### config.mk
export PLATFORM = asap7
export DESIGN_NAME = wb_pipe
export DESIGN_NICKNAME = d
export VERILOG_FILES = /design/src/rtl/wb_pkg.sv /design/src/rtl/wb_result_mux.sv /design/src/rtl/wb_pipe.sv
export SDC_FILE = /design/constraint.sdc
export NUM_CORES = 1
export LEC_CHECK = 0
export ABC_AREA = 1
export BUFFER_PORTS_ARGS = -buffer_cell BUFx2_ASAP7_75t_R
export CORE_MARGIN = 0.75
export CORE_UTILIZATION = 42
export CORNER = TC
export CTS_CLUSTER_DIAMETER = 30
export CTS_CLUSTER_SIZE = 25
export DETAILED_ROUTE_END_ITERATION = 16
export HOLD_SLACK_MARGIN = 2.0
export MAX_ROUTING_LAYER = M5
export PLACE_DENSITY = 0.66
export SETUP_SLACK_MARGIN = 20.0
export SLEW_MARGIN = 20
export SYNTH_ARGS = -nofsm -noshare
export SYNTH_HDL_FRONTEND = slang
export SYNTH_SLANG_ARGS = --single-unit
### constraint.sdc
# times in ps, capacitances in fF
create_clock -name clk -period 390 [get_ports clk]
set_input_delay 58.5 -clock clk [delete_from_list [all_inputs] [get_ports clk]]
set_output_delay 58.5 -clock clk [all_outputs]
set_load 3 [all_outputs]
### src/rtl/wb_pkg.sv
// Shared types and helpers for the wb_pipe registered write-back stage.
// Optional feature macro used by wb_pipe: WB_BYPASS_EN.
package wb_pkg;

  // Widest datapath / index the shared entry struct can carry.
  localparam int WB_MAX_W  = 64;
  localparam int WB_MAX_AW = 8;

  typedef enum logic [2:0] {
    WB_PC   = 3'd0,
    WB_EX   = 3'd1,
    WB_MEM  = 3'd2,
    WB_IMM  = 3'd3,
    WB_BTR  = 3'd4,
    WB_SLBI = 3'd5
  } wb_mode_t;

  typedef enum logic [1:0] {
    ST_EMPTY = 2'd0,
    ST_ONE   = 2'd1,
    ST_TWO   = 2'd2
  } wb_state_t;

  typedef struct packed {
    logic                 wen;
    logic [WB_MAX_AW-1:0] rd;
    logic [WB_MAX_W-1:0]  data;
  } wb_entry_t;

  // Reverses the low w bits of v; bits at or above w must be zero.
  function automatic logic [WB_MAX_W-1:0] bitrev(input logic [WB_MAX_W-1:0] v,
                                                 input int unsigned w);
    logic [WB_MAX_W-1:0] r;
    for (int i = 0; i < WB_MAX_W; i++) r[i] = v[WB_MAX_W-1-i];
    return r >> (WB_MAX_W - w);
  endfunction

endpackage

### src/rtl/wb_result_mux.sv
// Combinational write-back value select; legal=0 flags a reserved mode code.
module wb_result_mux
  import wb_pkg::*;
#(
  parameter int W = 16
) (
  input  logic [2:0]   mode,
  input  logic [W-1:0] pc,
  input  logic [W-1:0] ex,
  input  logic [W-1:0] mem,
  input  logic [W-1:0] imm,
  input  logic [W-1:0] rs,
  output logic         legal,
  output logic [W-1:0] data
);

  always_comb begin
    legal = 1'b1;
    data  = '0;
    case (mode)
      WB_PC:   data = pc;
      WB_EX:   data = ex;
      WB_MEM:  data = mem;
      WB_IMM:  data = imm;
      WB_BTR:  data = W'(bitrev(WB_MAX_W'(rs), W));
      WB_SLBI: data = {rs[W/2-1:0], imm[W/2-1:0]};
      default: legal = 1'b0;
    endcase
  end

endmodule

### src/rtl/wb_pipe.sv
// Registered write-back stage: result select, two-entry elastic buffer, retire counter.
// Define WB_BYPASS_EN to expose the pending-write bypass ports.
module wb_pipe
  import wb_pkg::*;
#(
  parameter  int W    = 16,
  parameter  int REGS = 8,
  localparam int AW   = $clog2(REGS)
) (
  input  logic          clk,
  input  logic          rst_n,
  input  logic          in_valid,
  output logic          in_ready,
  input  logic [2:0]    in_mode,
  input  logic          in_wen,
  input  logic [AW-1:0] in_rd,
  input  logic [W-1:0]  in_pc,
  input  logic [W-1:0]  in_ex,
  input  logic [W-1:0]  in_mem,
  input  logic [W-1:0]  in_imm,
  input  logic [W-1:0]  in_rs,
  output logic          rf_wen,
  output logic [AW-1:0] rf_rd,
  output logic [W-1:0]  rf_data,
  input  logic          rf_ready,
  output logic [15:0]   retire_cnt,
`ifdef WB_BYPASS_EN
  output logic          byp0_valid,
  output logic [AW-1:0] byp0_rd,
  output logic [W-1:0]  byp0_data,
  output logic          byp1_valid,
  output logic [AW-1:0] byp1_rd,
  output logic [W-1:0]  byp1_data,
`endif
  output wb_state_t     dbg_state
);

  // Handshake: an entry transfers in on in_valid && in_ready; a write transfers out
  // on rf_wen && rf_ready. rf_* hold steady until then; wen=0 entries leave without rf_ready.

  logic         mux_legal;
  logic [W-1:0] mux_data;

  wb_result_mux #(.W(W)) u_mux (
    .mode  (in_mode),
    .pc    (in_pc),
    .ex    (in_ex),
    .mem   (in_mem),
    .imm   (in_imm),
    .rs    (in_rs),
    .legal (mux_legal),
    .data  (mux_data)
  );

  wb_entry_t new_e, main_q, main_d, skid_q, skid_d;
  wb_state_t state_q, state_d;
  logic      in_ready_q;
  logic [15:0] retire_q;
  logic      accept, drain, main_valid, skid_valid;

  always_comb begin
    new_e      = '0;
    new_e.wen  = in_wen && mux_legal;
    new_e.rd   = WB_MAX_AW'(in_rd);
    new_e.data = WB_MAX_W'(mux_data);
  end

  assign main_valid = (state_q != ST_EMPTY);
  assign skid_valid = (state_q == ST_TWO);
  assign accept     = in_valid && in_ready_q;
  assign drain      = main_valid && (rf_ready || !main_q.wen);

  always_comb begin
    state_d = state_q;
    main_d  = main_q;
    skid_d  = skid_q;
    case (state_q)
      ST_EMPTY: begin
        if (accept) begin
          state_d = ST_ONE;
          main_d  = new_e;
        end
      end
      ST_ONE: begin
        if (accept && drain) begin
          main_d = new_e;
        end else if (accept) begin
          state_d = ST_TWO;
          skid_d  = new_e;
        end else if (drain) begin
          state_d = ST_EMPTY;
        end
      end
      ST_TWO: begin
        if (drain) begin
          state_d = ST_ONE;
          main_d  = skid_q;
        end
      end
      default: state_d = ST_EMPTY;
    endcase
  end

  always_ff @(posedge clk) begin
    if (!rst_n) begin
      state_q    <= ST_EMPTY;
      main_q     <= '0;
      skid_q     <= '0;
      in_ready_q <= 1'b1;
      retire_q   <= '0;
    end else begin
      state_q    <= state_d;
      main_q     <= main_d;
      skid_q     <= skid_d;
      // Registered from next state so in_ready never sees an input combinationally.
      in_ready_q <= (state_d != ST_TWO);
      if (rf_wen && rf_ready) retire_q <= retire_q + 16'd1;
    end
  end

  assign in_ready   = in_ready_q;
  assign rf_wen     = main_valid && main_q.wen;
  assign rf_rd      = main_valid ? main_q.rd[AW-1:0] : '0;
  assign rf_data    = main_valid ? main_q.data[W-1:0] : '0;
  assign retire_cnt = retire_q;
  assign dbg_state  = state_q;

  // Upper struct bits are always zero for this configuration.
  logic unused_hi;
  assign unused_hi = ^{main_q.data >> W, main_q.rd >> AW};

`ifdef WB_BYPASS_EN
  assign byp0_valid = rf_wen;
  assign byp0_rd    = rf_rd;
  assign byp0_data  = rf_data;
  assign byp1_valid = skid_valid && skid_q.wen;
  assign byp1_rd    = skid_valid ? skid_q.rd[AW-1:0] : '0;
  assign byp1_data  = skid_valid ? skid_q.data[W-1:0] : '0;
`endif

endmodule

==> results.ini <==
[route]
first_pass_iters = 2
vias_per_cell = 6.40
wl_mm = 1.10
vias = 4125
drc = 0
drt_iter0_drc = 85
wire_per_inst_um = 1.71
ant_nets = 0

[power]
p_leak_nw = 56.6
p_per_area_nw_per_um2 = 6190
finalPower_w = 0.000414
ir_worst_vdd_mv = 2.06

[sta]
slew_headroom = 0.469
clock.fmax_ghz = 3.05
slew_violations = 0
hold_viol = 0
worst_pin_slew_ps = 170
rsz0062_at_grt = false
clock_skew_ps = 3.04
setup_ws_ps = 61.8
post-route-min-period_ps = 328
setup_viol = 0
tns_ps = 0
min_period_over_period = 0.841

[place]
hpwl_um = 884
pre_cts_ws_ps = 86.7
place.gp.congestion = 0.593
dp_cells = 630
io_buffer_count = 129

[clocking]
clk_pin_slew_ps = 19
postCtsSetupBuffers = 0
postCtsHoldBufs = 0
cts_buffers = 9
cts.repair.resized = 0
clk_path_buf_depth = 2
cts_root_buf = BUFx4
clock_latency_ps = 60
cts_tree = done
htreeDepth = 3
clkSinkCount = 59

[setup_path]
crit_type = reg -> out
path_max_fanout = 19
critPathArrivalTime_ps = 270
worst_setup_path_start_kind = flop
cp.required_ps = 332
reg2reg_depth = 5
critPathCaptureType = output pin

[outcome]
status = completed

[floorplanning]
die_y_um = 12.9
num_rows = 42
start_util = 0.423
io_pins = 130
dieArea_um2 = 167
die_x_um = 12.9
core_area_um2 = 129

[cells_and_area]
nFillCells = 725
stdcell_count = 645
drive_gt1_frac = 0.376
num_antenna_cells = 0
nets = 648
area_growth_pct = 22.4

[synth]
synthFlopType = DFFHQNx1
syn_area_um2 = 54.7
yosys_warnings = 1
synth_nets = 526
syn_area_per_cell_um2 = 0.126
ys_ff_latch = 59
synthCells = 435
async_reset_ff_frac = 0
ys_types = 30
ys_seq_area_frac = 0.315

[global_route]
grt_usage = 0.111
overflow = 0
grt_start_max_net_pins = 42
grt_pass1_wl_mm = 1.83
grt_pass1_vias = 4182

[worst_hold_path]
min_path_type = in -> reg
hold-path-cell-count = 3

[flow_run]
max-cap-violations = 0

-- critical path, cell delays in order (launching register included) --
cell      delay (ps)
DFFHQNx1          75
AND2x2            74
NOR2x1            26
BUFx2             30
-- logic make-up (layout without fill, tap and decap cells) --
group,Yosys count,after routing,share of synthesized area
DFF,59,59,0.315
AOI/OAI and AO/OA,172,172,0.368
adders and majority gates,1,1,0.00240
buffers and inverters,65,191,0.0707
and+or+nand+nor,138,138,0.244
-- synth_stat cells, types with 5 or more instances --
| cell type | count | area share |
|---|---|---|
| INVx1 | 35 | 0.028 |
| NAND2x1 | 49 | 0.078 |
| BUFx3 | 5 | 0.0080 |
| AO21x1 | 21 | 0.034 |
| AND2x2 | 8 | 0.013 |
| AOI21x1 | 44 | 0.094 |
| INVx2 | 5 | 0.0053 |
| AO22x1 | 16 | 0.038 |
| OR2x2 | 16 | 0.026 |
| AOI22x1 | 24 | 0.064 |
| NAND3x1 | 7 | 0.021 |
| DFFHQNx1 | 59 | 0.31 |
| BUFx2 | 17 | 0.023 |
| AND3x1 | 11 | 0.018 |
| OAI21x1 | 42 | 0.090 |
| OA21x2 | 22 | 0.041 |
| NOR2x1 | 38 | 0.061 |
-- path summary, 6_finish.rpt --
check / slack [ps] / endpoint / startpoint
worst max-delay path: 62 / rf_data[8] / dbg_state[1]
worst min register to register: 55 / main_q[65] / main_q[65]
worst min-delay path: 21 / skid_q[66] / in_rd[2]
worst max register to register: 91 / main_q[13] / dbg_state[0]
-- routing by layer --
metal  routed length [µm]  global-route usage  vias to the layer above
M7                      0                   -                        -
M6                      0                   -                        0
M5                     40              0.0301                        0
M4                     89              0.0273                       41
M3                    500               0.162                      223
M2                    469               0.196                     2134
M1                      -                   -                     1727
-- stage by stage --
stage / utilization / cell area, µm² / hold WS (ps)
after floorplan: - / 54.7 / 53.4
after global placement: 0.504 / 65.1 / 54.7
after detailed placement: 0.504 / 65.1 / 55.0
after CTS: 0.518 / 66.9 / 19.5
after global routing: 0.518 / 66.9 / 17.3
final: 0.518 / 66.9 / 20.9
-- cell type report --
class | count | area (µm²) | share of cell area
clock buffers | 15 | 1.79 | 0.0268
inverters | 40 | 1.84 | 0.0275
multi-input cells | 311 | 33.6 | 0.502
flip-flops and latches | 59 | 17.2 | 0.257
well taps | 84 | 2.45 | 0.0366
repair buffers | 136 | 10.0 | 0.150
-- where the power goes --
part / internal [W] / switching (W)
sequential: 0.000186 / 0.00000440
clock: 0.0000830 / 0.0000622
combinational: 0.0000355 / 0.0000433
-- placed cells by master (no fill, tap or decap) --
cell        n
INVx2       6
BUFx4f      1
BUFx2     131
AO22x1     16
NOR2x1     38
OA211x2     2
MAJx2       1
AND5x1      1
NAND3x1     7
NAND3x2     1
AND2x2      8
OAI21x1    42
AO21x1     21
INVx1      34
OR2x2      16
AOI21x1    44
OA21x2     22
NOR3x1      2
NAND2x2     2
DFFHQNx1   59
BUFx10      3
NAND2x1    49
AOI22x1    24
AOI211x1    1
NOR2x2      1
NOR3x2      1
AND3x1     11
OR4x1       1
BUFx3       7
BUFx4       9
-- flip-flops by register name, indices dropped and copies added, names as in the netlist --
register / count
dbg_state: 2
in_ready: 1
main_q: 20
retire_cnt: 16
skid_q: 20
No activity file was read; power rests on OpenSTA's default activity.
